$ cat src/rtl/wb_burst_reader.sv
`default_nettype none
// ============================================================================
// Module   : wb_burst_reader
// Purpose  : Wishbone master that reads a contiguous HyperRAM region with
//            incrementing bursts and streams the words out on a valid/ready
//            source. A burst is launched only once the internal FIFO can hold
//            every beat of it, so wishbone_ack never has to be stalled.
// Ports    : clock/reset         - clock, synchronous active-high reset
//            start/base_adr/length - transfer request (sampled on acceptance)
//            busy/done/error     - transfer status (error is sticky)
//            wishbone_*          - wishbone master (read-only, linear bursts)
//            source_*            - 32-bit word stream with end-of-transfer tag
// Revision : 1.0 - initial release
// ============================================================================
module wb_burst_reader #(
    parameter int BURST_LEN  = 16,  // max beats per burst, >= 1
    parameter int FIFO_DEPTH = 32   // power of two, >= BURST_LEN and >= 2
) (
    input  logic        clock,
    input  logic        reset,
    input  logic        start,
    input  logic [29:0] base_adr,
    input  logic [23:0] length,
    output logic        busy,
    output logic        done,
    output logic        error,
    output logic [29:0] wishbone_adr,
    input  logic [31:0] wishbone_dat_r,
    output logic [31:0] wishbone_dat_w,
    output logic [3:0]  wishbone_sel,
    output logic        wishbone_cyc,
    output logic        wishbone_stb,
    output logic        wishbone_we,
    output logic [2:0]  wishbone_cti,
    output logic [1:0]  wishbone_bte,
    input  logic        wishbone_ack,
    input  logic        wishbone_err,
    output logic        source_valid,
    input  logic        source_ready,
    output logic [31:0] source_data,
    output logic        source_last
);

    localparam int AW  = $clog2(FIFO_DEPTH);
    localparam int PW  = AW + 1;                 // pointer carries a wrap bit
    localparam int BCW = $clog2(BURST_LEN + 1);

    typedef enum logic [1:0] {
        ST_IDLE       = 2'd0,
        ST_WAIT_SPACE = 2'd1,
        ST_BURST      = 2'd2,
        ST_DRAIN      = 2'd3
    } state_t;

    state_t          state_q;
    logic [29:0]     adr_q;
    logic [23:0]     remaining_q;
    logic [BCW-1:0]  beat_cnt_q;
    logic [2:0]      cti_q;
    logic            cyc_q;
    logic            busy_q;
    logic            done_q;
    logic            error_q;

    // FIFO storage: bit 32 is the end-of-transfer tag.
    logic [32:0]     mem_q [FIFO_DEPTH];
    logic [PW-1:0]   wr_ptr_q, wr_ptr_d;
    logic [PW-1:0]   rd_ptr_q, rd_ptr_d;

    logic [PW-1:0]   fifo_count;
    logic            fifo_empty;
    logic            pop;
    logic            push;
    logic            abort;
    logic [PW:0]     fifo_free;
    logic [BCW-1:0]  beats;
    logic            space_ok;

    assign fifo_count = wr_ptr_q - rd_ptr_q;
    assign fifo_empty = (fifo_count == '0);
    assign pop        = !fifo_empty && source_ready;
    assign push       = (state_q == ST_BURST) && wishbone_ack && !wishbone_err;
    assign abort      = (state_q == ST_BURST) && wishbone_err;

    // A word leaving this cycle already frees its slot for the next burst.
    assign fifo_free  = (PW+1)'(FIFO_DEPTH) - {1'b0, fifo_count} + {{PW{1'b0}}, pop};
    assign beats      = (remaining_q < 24'(BURST_LEN)) ? remaining_q[BCW-1:0]
                                                       : BCW'(BURST_LEN);
    assign space_ok   = fifo_free >= (PW+1)'(beats);

    // An error flushes everything buffered; the erroring beat is never pushed.
    always_comb begin
        wr_ptr_d = wr_ptr_q + {{(PW-1){1'b0}}, push};
        rd_ptr_d = abort ? wr_ptr_q : rd_ptr_q + {{(PW-1){1'b0}}, pop};
    end

    always_ff @(posedge clock) begin
        if (reset) begin
            wr_ptr_q <= '0;
            rd_ptr_q <= '0;
        end else begin
            wr_ptr_q <= wr_ptr_d;
            rd_ptr_q <= rd_ptr_d;
        end
    end

    always_ff @(posedge clock) begin
        if (push) begin
            mem_q[wr_ptr_q[AW-1:0]] <= {(remaining_q == 24'd1), wishbone_dat_r};
        end
    end

    always_ff @(posedge clock) begin
        if (reset) begin
            state_q     <= ST_IDLE;
            adr_q       <= '0;
            remaining_q <= '0;
            beat_cnt_q  <= '0;
            cti_q       <= 3'b000;
            cyc_q       <= 1'b0;
            busy_q      <= 1'b0;
            done_q      <= 1'b0;
            error_q     <= 1'b0;
        end else begin
            done_q <= 1'b0;
            case (state_q)
                ST_IDLE: begin
                    if (start) begin
                        error_q <= 1'b0;
                        if (length == '0) begin
                            done_q <= 1'b1;
                        end else begin
                            adr_q       <= base_adr;
                            remaining_q <= length;
                            busy_q      <= 1'b1;
                            state_q     <= ST_WAIT_SPACE;
                        end
                    end
                end
                ST_WAIT_SPACE: begin
                    if (space_ok) begin
                        cyc_q      <= 1'b1;
                        beat_cnt_q <= beats;
                        cti_q      <= (beats == BCW'(1)) ? 3'b111 : 3'b010;
                        state_q    <= ST_BURST;
                    end
                end
                ST_BURST: begin
                    if (wishbone_err) begin
                        cyc_q   <= 1'b0;
                        error_q <= 1'b1;
                        done_q  <= 1'b1;
                        busy_q  <= 1'b0;
                        state_q <= ST_IDLE;
                    end else if (wishbone_ack) begin
                        adr_q       <= adr_q + 30'd1;
                        remaining_q <= remaining_q - 24'd1;
                        beat_cnt_q  <= beat_cnt_q - BCW'(1);
                        // Look one beat ahead so cti marks the beat now due.
                        cti_q       <= (beat_cnt_q == BCW'(2)) ? 3'b111 : 3'b010;
                        if (beat_cnt_q == BCW'(1)) begin
                            cyc_q   <= 1'b0;
                            state_q <= (remaining_q == 24'd1) ? ST_DRAIN : ST_WAIT_SPACE;
                        end
                    end
                end
                ST_DRAIN: begin
                    if (fifo_empty) begin
                        done_q  <= 1'b1;
                        busy_q  <= 1'b0;
                        state_q <= ST_IDLE;
                    end
                end
                default: state_q <= ST_IDLE;
            endcase
        end
    end

    assign busy           = busy_q;
    assign done           = done_q;
    assign error          = error_q;
    assign wishbone_adr   = adr_q;
    assign wishbone_dat_w = 32'h0;
    assign wishbone_sel   = 4'hF;
    assign wishbone_cyc   = cyc_q;
    assign wishbone_stb   = cyc_q;
    assign wishbone_we    = 1'b0;
    assign wishbone_cti   = cti_q;
    assign wishbone_bte   = 2'b00;
    assign source_valid   = !fifo_empty;
    assign source_data    = mem_q[rd_ptr_q[AW-1:0]][31:0];
    assign source_last    = !fifo_empty && mem_q[rd_ptr_q[AW-1:0]][32];

endmodule
`default_nettype wire

$ cat config.mk
export PLATFORM = asap7
export DESIGN_NAME = wb_burst_reader
export DESIGN_NICKNAME = d
export VERILOG_FILES = /design/src/rtl/wb_burst_reader.sv
export SDC_FILE = /design/constraint.sdc
export NUM_CORES = 1
export LEC_CHECK = 0
export ABC_AREA = 1
export BUFFER_PORTS_ARGS = -buffer_cell BUFx4_ASAP7_75t_R
export CORE_MARGIN = 1
export CORE_UTILIZATION = 40
export CORNER = BC
export CTS_CLUSTER_DIAMETER = 8
export DETAILED_ROUTE_END_ITERATION = 10
export SLEW_MARGIN = 10
export SYNTH_ARGS = -nofsm -noshare
export SYNTH_HDL_FRONTEND = slang
export SYNTH_SLANG_ARGS = --single-unit
$ cat constraint.sdc
# times in ps, capacitances in fF
create_clock -name clock -period 480 [get_ports clock]
set_clock_uncertainty 20 [all_clocks]
set_input_delay 96 -clock clock [delete_from_list [all_inputs] [get_ports clock]]
set_output_delay 96 -clock clock [all_outputs]
set_load 0.5 [all_outputs]
==> flow_summary.rst, run 1 <==
.. list-table::
   :header-rows: 1

   * - Metric
     - Value
   * - Run status
     - finished, violations left
   * - Failing checks
     - negative setup slack
   * - Router iterations before antenna repair
     - 4
   * - Setup repair after global routing missed its margin
     - true
   * - WP data required
     - 364 ps
   * - Number of antenna diodes
     - 0
   * - Fraction of layout cells with a size suffix above 1
     - 23.43%
   * - Startpoint type of the worst setup path
     - flip-flop
   * - Port Buf Inserts
     - 163
   * - Biggest area contributors in the synthesized netlist
     - DFFHQNx1, AO21x1, NOR2x1
   * - Clock tree root driver cell
     - BUFx16f
   * - Slowest stage cell, crit path
     - DFFHQNx3
   * - DRC violation count after routing
     - 0
   * - Layout overhead on the synthesized area
     - 9.712%
   * - Total standard cell area after synthesis
     - 783.8 um2
   * - Critical path fanouts, max
     - 77
   * - CP Class
     - flip-flop to output port
   * - Most used flip-flop cell after synthesis
     - DFFHQNx1
   * - Power density normalized to cell area
     - 15,420 nW/um2
   * - Via count of the first global-routing pass
     - 48,150
   * - Worst path top cell family by delay
     - compound AO/OA/AOI/OAI gates
   * - Die height
     - 46.27 um
   * - Endpoint arrival time on the critical path
     - 389 ps
   * - Initial Util
     - 40.27%
   * - Area share of the largest cell type after synthesis
     - 42.23%
   * - Average cell area after synthesis
     - 0.1271 um2
   * - CP startpoint
     - rd_ptr_q[1]$_SDFF_PP0_
   * - Total number of vias
     - 55,160
   * - Clock tree from TritonCTS
     - done
   * - Fraction of synthesis flops using an asynchronous set or reset pin
     - 0%
   * - Post-synthesis cell type count
     - 42
   * - Cell type with the largest total area after synthesis
     - DFFHQNx1
   * - Rel. slew slack
     - 35.50%
   * - Average via count per standard cell
     - 8.427
   * - Area taken by multi-input logic gates
     - 398.7 um2
   * - Maximum number of pins on one net before global-route repair
     - 120
   * - Clock insertion delay at the later pin of the skew report
     - 81 ps
   * - Max Clk Rate
     - 1980 MHz
   * - Count of buffering cells on the critical path with inverters included
     - 3
   * - Detail-routed net length per standard cell
     - 3.201 um
   * - M4 capacity usage during global routing
     - 2.199%
   * - Worst reg-to-reg setup slack
     - 72 ps
   * - Transition time at the pin with the least slew margin
     - 206.4 ps
   * - Reg2Reg Capture Point
     - mem_q[28][0]$_DFFE_PP_
   * - Storage cell area
     - 331.1 um2
   * - Most Used Layer, Global Route
     - M2
   * - Final worst slack
     - -25.00 ps
   * - Cell depth of the worst flop-to-flop path
     - 8
   * - Die Area
     - 2140 um2
   * - Endpoints failing setup
     - 8
   * - CTS max path bufs
     - 3
   * - Capture point of the worst path
     - source_data[21]
   * - Total power draw
     - 13,260 uW
   * - Count leader, synth
     - AO21x1
   * - Final hold violations
     - 0
   * - Number of max-cap violations
     - 0
   * - Die boundary width
     - 46.27 um
   * - Clock input transition at the sequential cells of the worst setup and hold paths
     - 14 ps
   * - Critical path endpoint category
     - output port
   * - Number of standard-cell rows in the floorplan
     - 163
   * - Register bit count reported by yosys
     - 1,135
   * - Detailed-route wire length
     - 20,950 um
   * - Start of the worst register-to-register path
     - state_q[0]$_SDFFE_PP0P_
   * - Global-route congestion overflow total
     - 0
   * - Global-route usage over all layers
     - 11.00%
   * - CTS sink count
     - 1,135
   * - Count of H-tree levels built during CTS
     - 3
   * - Core Region
     - 1946 um2
   * - Hold Crit Depth
     - 3
   * - Worst vdd rail ir drop
     - 7.772 mV
   * - Tcrit/Tclk final
     - 105.2%
   * - Fill cell count
     - 9,217
   * - Static leakage power
     - 0.5948 uW
   * - Area post-placement
     - 788.4 um2
   * - Number of logic stages on the critical path including buffering
     - 9
   * - Cts bufs inserted
     - 91
   * - Final non-filler cell area
     - 859.9 um2
   * - Final Net Count
     - 6,152
   * - GR M3 Demand/Resource
     - 22.51%
   * - Count of mapped cells out of synthesis
     - 6,165
   * - Post-route worst hold slack
     - 15.72 ps
   * - Final critical-path required period
     - 505.0 ps
   * - Setup tns final
     - -89.26 ps
   * - Total of warnings raised by yosys
     - 1
   * - Number of antenna-violating nets in the routed design
     - 0
   * - Detailed placer's ending HPWL
     - 12,270 um
   * - IO Count
     - 203
   * - Iteration-0 DRC count of the detailed router
     - 1,105
   * - Count of final max-slew check failures
     - 0
   * - CP dominant cell by count
     - OA21x2
   * - Wire length of the first global-routing pass
     - 29,440 um
   * - Sequential fraction of the synthesis area
     - 42.23%
   * - Worst slack at placement
     - 54.29 ps
   * - List of cells traversed by the critical path
     - BUFx3 > BUFx16f > OA21x2 > OA21x2 > OA21x2 > NOR2x1 > AO32x1 > OA22x2 > BUFx6f
   * - Leading post-synthesis cells by instance count
     - AO21x1, DFFHQNx1, NOR2x1, OA21x2, BUFx2
   * - Hold crit path type
     - input port to flip-flop
   * - Final weighted congestion in routability-driven placement
     - 0.5682
   * - M2 usage
     - 26.94%
   * - Slowest Stage Delay on Critical Path
     - 55 ps
## report_power, final
group	internal [uW]	switching (uW)
logic	2370	2320
registers	3810	135
clock network	2880	1750
## placed cells by master (no fill, tap or decap), types with 11 or more instances in the layout
cell | netlist | final
AO21x1 | 1603 | 1602
DFFHQNx1 | 1135 | 1131
NOR2x1 | 1110 | 1109
OA21x2 | 682 | 682
OAI21x1 | 255 | 255
BUFx4 | 1 | 156
INVx1 | 154 | 153
AND3x1 | 172 | 143
BUFx3 | 18 | 116
AOI21x1 | 94 | 94
BUFx24 | 0 | 92
NAND2x1 | 78 | 78
BUFx6f | 3 | 75
AND2x2 | 67 | 67
AO32x1 | 37 | 36
TIELOx1 | 1 | 35
AND3x2 | 0 | 29
OA22x2 | 28 | 28
XOR2x2 | 23 | 23
BUFx16f | 0 | 21
BUFx12f | 0 | 17
BUFx4f | 1 | 16
NAND3x1 | 12 | 12
AND4x1 | 11 | 11
## metrics by stage
stage	util, %	cells
3_3_place_gp	40.50	6312
2_1_floorplan	-	6202
5_1_grt	44.18	6545
6_report	44.18	6545
4_1_cts	43.66	6493
3_5_place_dp	40.50	6312
## worst reg2reg max path, stage by stage (launching register included)
cell and delay (ps):
DFFHQNx1 69, INVx1 34, NOR2x2 33, AND3x1 33, BUFx3 33, AND3x2 73
BUFx6f 68, NOR2x1 22, AO21x1 17
## per-layer routing
| metal | vias up | share of wire, % | routed length [um] |
|---|---|---|---|
| M7 | - | 0 | 0 |
| M6 | 0 | 0 | 0 |
| M5 | 0 | 2.4 | 502 |
| M4 | 325 | 9.3 | 1944 |
| M3 | 3147 | 48 | 10040 |
| M2 | 31070 | 40 | 8463 |
| M1 | 20610 | - | - |
## logic make-up (layout without fill, tap and decap cells)
kind of cell               after synthesis  in the layout  share of synthesized area [%]
DFF                                   1135           1135                          42.23
other                                    2             39                        0.01116
buffers and inverters                  803            738                          6.961
and+or+nand+nor                       1477           1477                          16.75
adders and majority gates                1              1                        0.02604
AOI/OAI and AO/OA                     2720           2720                          33.47
xor gates and xnor gates                27             27                         0.5543
## registers in the layout (all words and copies together), names as in the netlist
signal,flops
wishbone_cti,2
state_q,2
remaining_q,24
beat_cnt_q,5
wishbone_adr,30
wishbone_cyc,1
mem_q,1056
busy,1
wr_ptr_q,6
rd_ptr_q,6
done,1
error,1
## how the worst min path moves through the flow
stage / start / to / slack (ps)
after floorplan: wishbone_adr[14]$_SDFFE_PP0P_ / wishbone_adr[14]$_SDFFE_PP0P_ / 17
after global placement: wishbone_adr[14]$_SDFFE_PP0P_ / wishbone_adr[14]$_SDFFE_PP0P_ / 19
after detailed placement: wishbone_adr[14]$_SDFFE_PP0P_ / wishbone_adr[14]$_SDFFE_PP0P_ / 19
after CTS: base_adr[15] / wishbone_adr[15]$_SDFFE_PP0P_ / 2
after global routing: base_adr[1] / wishbone_adr[1]$_SDFFE_PP0P_ / 10
final: base_adr[1] / wishbone_adr[1]$_SDFFE_PP0P_ / 16
## cell type report
type                            instances  area share [%]
Sequential cell                      1135           38.50
Clock inverter                         59           1.777
Multi-Input combinational cell       4225           46.36
Tap cell                              408           1.384
Tie cell                               39          0.1984
Clock buffer                          112           5.063
Inverter                              164          0.8952
Timing Repair Buffer                  398           5.760
Timing Repair inverter                  5         0.05934
## repair_timing
action	4_1_cts	5_1_grt
pin swaps	3	39
setup buffers	3	34
gates resized for setup	45	76
hold buffers	1	0
cloned	6	18
endpoints found under the hold margin	1	0
setup endpoints to repair	34	33
Note: power is estimated with default switching activity, not from simulation.
==> inputs of run 2 (changes only) <==
- RECOVER_POWER: default -> 100
==> flow_summary.rst, run 2 (synthesized netlist as in run 1, its figures left out) <==
.. list-table::
   :header-rows: 1

   * - Metric
     - Value
   * - CP Class
     - flip-flop to output port
   * - Average via count per standard cell
     - 8.449 (+0.26%)
   * - Slowest Stage Delay on Critical Path
     - 53 ps (-2 ps)
   * - Die height
     - 46.27 um (unchanged)
   * - Die Area
     - 2140 um2 (unchanged)
   * - CP dominant cell by count
     - OA21x2
   * - Router iterations before antenna repair
     - 4 (unchanged)
   * - Final hold violations
     - 0 (unchanged)
   * - Hold crit path type
     - input port to flip-flop
   * - Fraction of layout cells with a size suffix above 1
     - 22.89% (-0.54 points)
   * - Area post-placement
     - 788.4 um2 (unchanged)
   * - Tcrit/Tclk final
     - 103.1% (-2.1 points)
   * - WP data required
     - 364 ps (about the same)
   * - Number of max-cap violations
     - 0 (unchanged)
   * - IO Count
     - 203 (unchanged)
   * - Switching fraction of total power
     - 31.68% (about the same)
   * - CTS max path bufs
     - 3 (unchanged)
   * - Design internal power
     - 9051 uW (about the same)
   * - Detailed placer's ending HPWL
     - 12,270 um (unchanged)
   * - Final weighted congestion in routability-driven placement
     - 0.5682 (unchanged)
   * - Final Net Count
     - 6,152 (unchanged)
   * - Power density normalized to cell area
     - 15,500 nW/um2 (+0.49%)
   * - Number of antenna-violating nets in the routed design
     - 0 (unchanged)
   * - Power share of the sequential group
     - 29.8% (about the same)
   * - Via count of the first global-routing pass
     - 48,150 (unchanged)
   * - Clock input transition at the sequential cells of the worst setup and hold paths
     - 14 ps (about the same)
   * - Worst slack at placement
     - 54.29 ps (unchanged)
   * - Cts bufs inserted
     - 91 (unchanged)
   * - Count of final max-slew check failures
     - 0 (unchanged)
   * - Startpoint type of the worst setup path
     - flip-flop
   * - Clock tree root driver cell
     - BUFx16f
   * - Total net switching power
     - 4198 uW (-0.15%)
   * - Endpoint arrival time on the critical path
     - 379 ps (-10 ps)
   * - Layout overhead on the synthesized area
     - 9.072%
   * - Run status
     - finished, violations left
   * - Clock tree from TritonCTS
     - done
   * - Global-route usage over all layers
     - 11.00% (unchanged)
   * - Worst reg-to-reg setup slack
     - -3 ps (-75 ps)
   * - DRC violation count after routing
     - 0 (unchanged)
   * - Die boundary width
     - 46.27 um (unchanged)
   * - Failing checks
     - negative setup slack
   * - Count of H-tree levels built during CTS
     - 3 (unchanged)
   * - Number of standard-cell rows in the floorplan
     - 163 (unchanged)
   * - Critical path fanouts, max
     - 77 (unchanged)
   * - Initial Util
     - 40.27% (unchanged)
   * - Transition time at the pin with the least slew margin
     - 300.5 ps (+94.07 ps)
   * - Commonest non-fill, non-tap cells in the layout
     - AO21x1, DFFHQNx1, NOR2x1
   * - Iteration-0 DRC count of the detailed router
     - 1,030 (-6.8%)
   * - Total number of vias
     - 55,300 (+0.26%)
   * - Global-route congestion overflow total
     - 0 (unchanged)
   * - Final worst slack
     - -14.95 ps (+10.05 ps)
   * - Clock network power share
     - 34.9% (about the same)
   * - Final critical-path required period
     - 495.0 ps (-10.05 ps)
   * - Most common library cell in the layout ignoring fill and taps
     - AO21x1
   * - Core Region
     - 1946 um2 (unchanged)
   * - Setup tns final
     - -60.24 ps (+29.02 ps)
   * - Clock insertion delay at the later pin of the skew report
     - 82 ps (about the same)
   * - Max Clk Rate
     - 2020 MHz (+2.0%)
   * - Maximum number of pins on one net before global-route repair
     - 120 (unchanged)
   * - Static leakage power
     - 0.5854 uW (-1.6%)
   * - Critical path endpoint category
     - output port
   * - Slowest stage cell, crit path
     - DFFHQNx3
   * - Share of power burned in combinational logic
     - 35.3% (about the same)
   * - Setup repair after global routing missed its margin
     - true
   * - Number of antenna diodes
     - 0 (unchanged)
   * - Wire length of the first global-routing pass
     - 29,440 um (unchanged)
   * - Worst vdd rail ir drop
     - 7.694 mV (-1.0%)
   * - Final non-filler cell area
     - 854.9 um2 (-0.58%)
   * - Endpoints failing setup
     - 16 (+8)
   * - Detail-routed net length per standard cell
     - 3.204 um (+0.11%)
   * - Detailed-route wire length
     - 20,970 um (+0.11%)
   * - CTS sink count
     - 1,135 (unchanged)
   * - Rel. slew slack
     - 6.103% (-29 points)
   * - List of cells traversed by the critical path
     - BUFx3 > BUFx16f > OA21x2 > OA21x2 > OA21x2 > NOR2x1 > AO32x1 > OA22x2 > BUFx6f
   * - Max FFs per register
     - 1,056 (unchanged)
   * - Port Buf Inserts
     - 163 (unchanged)
run 2: changes by cell type in the layout (fill, tap and decap cells not counted), moves of 2 or more:
cell    before  now
INVx2        5    3
INVx1      153  155
BUFx3      116   64
AND3x1     143  171
AND3x2      29    1
BUFx2        5  106
BUFx6f      75   26
run 2: timing repair:
| action | CTS | global route |
|---|---|---|
| gates resized for setup | 45 | 76 |
| gates cloned | 6 | 18 |
| hold buffers | 1 | 0 |
| pin swaps | 3 | 39 |
| endpoints found under the hold margin | 1 | 0 |
| setup buffers | 3 | 34 |
| setup endpoints to repair | 34 | 33 |
run 2: worst paths after layout:
kind | start | cells after the start | end
min | base_adr[1] | 3 | wishbone_adr[1]$_SDFFE_PP0P_
max reg2reg | state_q[0]$_SDFFE_PP0P_ | 8 | mem_q[28][0]$_DFFE_PP_
max | rd_ptr_q[1]$_SDFF_PP0_ | 9 | source_data[9]
min reg2reg | wishbone_adr[14]$_SDFFE_PP0P_ | 1 | wishbone_adr[14]$_SDFFE_PP0P_
run 2: worst max-delay path: cells and delay by family, from the launching register on:
family,cells,cell delay [ps]
AO/OA/AOI/OAI,5,121
buffers and inverters,3,54
flip-flops,1,53
AND/OR/NAND/NOR,1,7
run 2: metal layers:
metal	global-route usage [%]	wire (um)	up-vias
M5	1.789	507	0
M3	22.51	10050	3099
M6	0	0	0
M7	0	0	-
M4	2.199	1856	345
M1	-	-	20610
M2	26.94	8556	31250
run 2: final cells by class:
| type | count | area, um2 |
|---|---|---|
| inverters | 164 | 7.669 |
| multi-input cells | 4225 | 398.0 |
| clock buffers | 112 | 43.54 |
| well taps | 408 | 11.90 |
| clock inverters | 59 | 15.28 |
| flip-flops and latches | 1135 | 331.1 |
| tie cells | 39 | 1.706 |
| repair inverters | 5 | 0.5103 |
| repair buffers | 398 | 45.20 |
| fillers | 9265 | 1092 |
run 2: through the flow:
step	hold WS, ps	utilization [%]	power (uW)	cells
after floorplan	17.43	-	7601	6202
after global placement	18.61	40.50	8339	6312
after detailed placement	18.75	40.50	8336	6312
after CTS	1.838	43.66	12950	6493
after global routing	10.49	43.92	13560	6545
final	14.91	43.92	13250	6545
run 2: power groups by stage:
stage | Clock, uW | Combinational (uW) | Sequential [uW]
final | 4630 | 4680 | 3950
after global placement | 0 | 4270 | 4070
after detailed placement | 0 | 4270 | 4070
after CTS | 4650 | 4350 | 3950
after floorplan | 0 | 3560 | 4040
after global routing | 4760 | 4840 | 3950
==> inputs of run 3 (changes only) <==
- SETUP_SLACK_MARGIN: default -> 10.0
==> flow_summary.rst, run 3 (synthesized netlist as in run 1, its figures left out) <==
.. list-table::
   :header-rows: 1

   * - Metric
     - Value
   * - Run status
     - complete, no violations
   * - Max FFs per register
     - 1,056 (unchanged)
   * - Number of max-cap violations
     - 0 (unchanged)
   * - Global-route usage over all layers
     - 11.24% (+0.24 points)
   * - Endpoints failing setup
     - 0 (-16)
   * - Final critical-path required period
     - 478.4 ps (-16.56 ps)
   * - Transition time at the pin with the least slew margin
     - 264.1 ps (-36.34 ps)
   * - Clock tree root driver cell
     - BUFx16f
   * - Count of H-tree levels built during CTS
     - 3 (unchanged)
   * - Clock input transition at the sequential cells of the worst setup and hold paths
     - 13 ps (about the same)
   * - Hold path startpoint
     - base_adr[1]
   * - Detail-routed net length per standard cell
     - 3.232 um (+0.86%)
   * - DRC violation count after routing
     - 0 (unchanged)
   * - Initial Util
     - 40.27% (unchanged)
   * - Slowest Stage Delay on Critical Path
     - 109 ps (+56 ps)
   * - Clock insertion delay at the later pin of the skew report
     - 81 ps (about the same)
   * - CTS sink count
     - 1,135 (unchanged)
   * - Critical path fanouts, max
     - 24 (-69%)
   * - Fill cell count
     - 9,285 (+0.22%)
   * - Tcrit/Tclk final
     - 99.66% (-3.4 points)
   * - CTS max path bufs
     - 3 (unchanged)
   * - Cell depth of the worst flop-to-flop path
     - 8 (unchanged)
   * - Number of standard-cell rows in the floorplan
     - 163 (unchanged)
   * - Die Area
     - 2140 um2 (unchanged)
   * - Slowest stage cell, crit path
     - AND3x1
   * - Static leakage power
     - 0.5876 uW (+0.37%)
   * - Count of buffering cells on the critical path with inverters included
     - 3 (unchanged)
   * - Commonest non-fill, non-tap cells in the layout
     - AO21x1, DFFHQNx1, NOR2x1
   * - Port Buf Inserts
     - 163 (unchanged)
   * - Worst reg-to-reg setup slack
     - 2 ps (+4 ps)
   * - Clock tree from TritonCTS
     - done
   * - Final non-filler cell area
     - 857.0 um2 (+0.25%)
   * - Start of the worst register-to-register path
     - state_q[0]$_SDFFE_PP0P_
   * - Global-route congestion overflow total
     - 0 (unchanged)
   * - Setup tns final
     - 0 ps (+60.24 ps)
   * - Total number of vias
     - 55,670 (+0.66%)
   * - Die boundary width
     - 46.27 um (unchanged)
   * - Worst slack at placement
     - 54.29 ps (unchanged)
   * - Iteration-0 DRC count of the detailed router
     - 1,079 (+4.8%)
   * - Detailed placer's ending HPWL
     - 12,270 um (unchanged)
   * - Layout overhead on the synthesized area
     - 9.346%
   * - Hold Crit Depth
     - 3 (unchanged)
   * - Die height
     - 46.27 um (unchanged)
   * - Max Clk Rate
     - 2090 MHz (+3.5%)
   * - WP data required
     - 531 ps (+167 ps)
   * - Critical path endpoint category
     - flip-flop
   * - Number of antenna-violating nets in the routed design
     - 0 (unchanged)
   * - Reg2Reg Capture Point
     - mem_q[8][9]$_DFFE_PP_
   * - List of cells traversed by the critical path
     - INVx1 > NOR2x1 > AND3x1 > BUFx2 > AND3x1 > BUFx3 > NOR2x1 > AO21x1
   * - Hold crit path type
     - input port to flip-flop
   * - Cts bufs inserted
     - 91 (unchanged)
   * - Area post-placement
     - 788.4 um2 (unchanged)
   * - Fraction of layout cells with a size suffix above 1
     - 23.03% (+0.14 points)
   * - Endpoint arrival time on the critical path
     - 529 ps (+150 ps)
   * - Worst vdd rail ir drop
     - 7.700 mV (about the same)
   * - Detailed-route wire length
     - 21,180 um (+0.97%)
   * - Setup repair after global routing missed its margin
     - true
   * - Average via count per standard cell
     - 8.496 (+0.56%)
   * - Most common library cell in the layout ignoring fill and taps
     - AO21x1
   * - Final hold violations
     - 0 (unchanged)
   * - Maximum number of pins on one net before global-route repair
     - 95 (-21%)
   * - Core Region
     - 1946 um2 (unchanged)
   * - IO Count
     - 203 (unchanged)
   * - Number of antenna diodes
     - 0 (unchanged)
   * - Final Net Count
     - 6,159 (+0.11%)
   * - Count of final max-slew check failures
     - 0 (unchanged)
   * - Power density normalized to cell area
     - 15,550 nW/um2 (+0.35%)
   * - Final worst slack
     - 1.608 ps (+16.56 ps)
   * - Startpoint type of the worst setup path
     - flip-flop
   * - Router iterations before antenna repair
     - 6 (+2)
   * - CP Class
     - flip-flop to flip-flop
   * - Via count of the first global-routing pass
     - 48,290 (+0.29%)
   * - Worst path top cell family by delay
     - simple AND/OR/NAND/NOR gates
   * - Final weighted congestion in routability-driven placement
     - 0.5682 (unchanged)
   * - Total power draw
     - 13,330 uW (+0.60%)
   * - Wire length of the first global-routing pass
     - 29,920 um (+1.6%)
   * - Hold Crit Endpoint
     - wishbone_adr[1]$_SDFFE_PP0P_
   * - Rel. slew slack
     - 17.46% (+11 points)
   * - Number of logic stages on the critical path including buffering
     - 8 (-1)
[run 3: cell types whose count changed in the layout (fill, tap and decap cells not counted), sizes merged]
cell,change
BUF,+6
INV,+1
[run 3: through the flow]
| step | hold slack (ps) | instances | util (%) |
|---|---|---|---|
| floorplan | 17.43 | 6202 | - |
| global route | 10.49 | 6552 | 44.03 |
| global placement | 18.61 | 6312 | 40.50 |
| CTS | 1.838 | 6530 | 44.00 |
| detailed placement | 18.75 | 6312 | 40.50 |
| finish | 15.64 | 6552 | 44.03 |
[run 3: metal layers]
| metal | vias to the layer above | GRT usage (%) | wire, um |
|---|---|---|---|
| M1 | 20630 | - | - |
| M2 | 31600 | 27.69 | 8649 |
| M3 | 3116 | 22.96 | 10140 |
| M4 | 328 | 2.164 | 1891 |
| M5 | 0 | 1.780 | 498 |
| M6 | 0 | 0 | 0 |
| M7 | - | 0 | 0 |
[run 3: repair_timing]
action                                  in CTS  in global routing
hold buffers                                 1                  0
endpoints found under the hold margin        1                  0
pin swaps                                    8                 48
cloned                                      20                 13
gates resized for setup                     84                 76
setup buffers                               26                  9
endpoints found under the setup margin      34                 34
[run 3: power breakdown]
part / internal [uW] / switching [uW] / leakage, uW / total (uW)
Combinational: 2410 / 2350 / 0.388 / 4760
Clock: 2880 / 1750 / 0.0525 / 4630
Sequential: 3810 / 128 / 0.147 / 3940
[run 3: final cells by class]
cell class / instances / area (um2) / area share (%)
Clock buffer: 112 / 43.54 / 5.080
Clock inverter: 59 / 15.28 / 1.783
Inverter: 164 / 7.727 / 0.9017
Multi-Input combinational cell: 4225 / 398.0 / 46.44
Sequential cell: 1135 / 331.1 / 38.63
Tap cell: 408 / 11.90 / 1.388
Tie cell: 39 / 1.706 / 0.1990
Timing Repair Buffer: 404 / 47.24 / 5.512
Timing Repair inverter: 6 / 0.5395 / 0.06295
[run 3: worst max-delay path by stage]
| stage | start | end | slack, ps |
|---|---|---|---|
| finish | state_q[0]$_SDFFE_PP0P_ | mem_q[8][9]$_DFFE_PP_ | 2 |
| global route | rd_ptr_q[1]$_SDFF_PP0_ | source_last | 0.8 |
| floorplan | rd_ptr_q[1]$_SDFF_PP0_ | wishbone_cti[1]$_SDFFE_PP0P_ | 100 |
| CTS | rd_ptr_q[0]$_SDFF_PP0_ | source_data[26] | 9 |
| detailed placement | rd_ptr_q[0]$_SDFF_PP0_ | source_data[31] | 54 |
| global placement | rd_ptr_q[0]$_SDFF_PP0_ | source_data[31] | 54 |
[run 3: worst register-to-register path, stage delays in order (launching register included)]
cell      delay [ps]
DFFHQNx1          70
INVx1             30
NOR2x1            49
AND3x1            36
BUFx2             44
AND3x1           118
BUFx3             60
NOR2x1            24
AO21x1            17
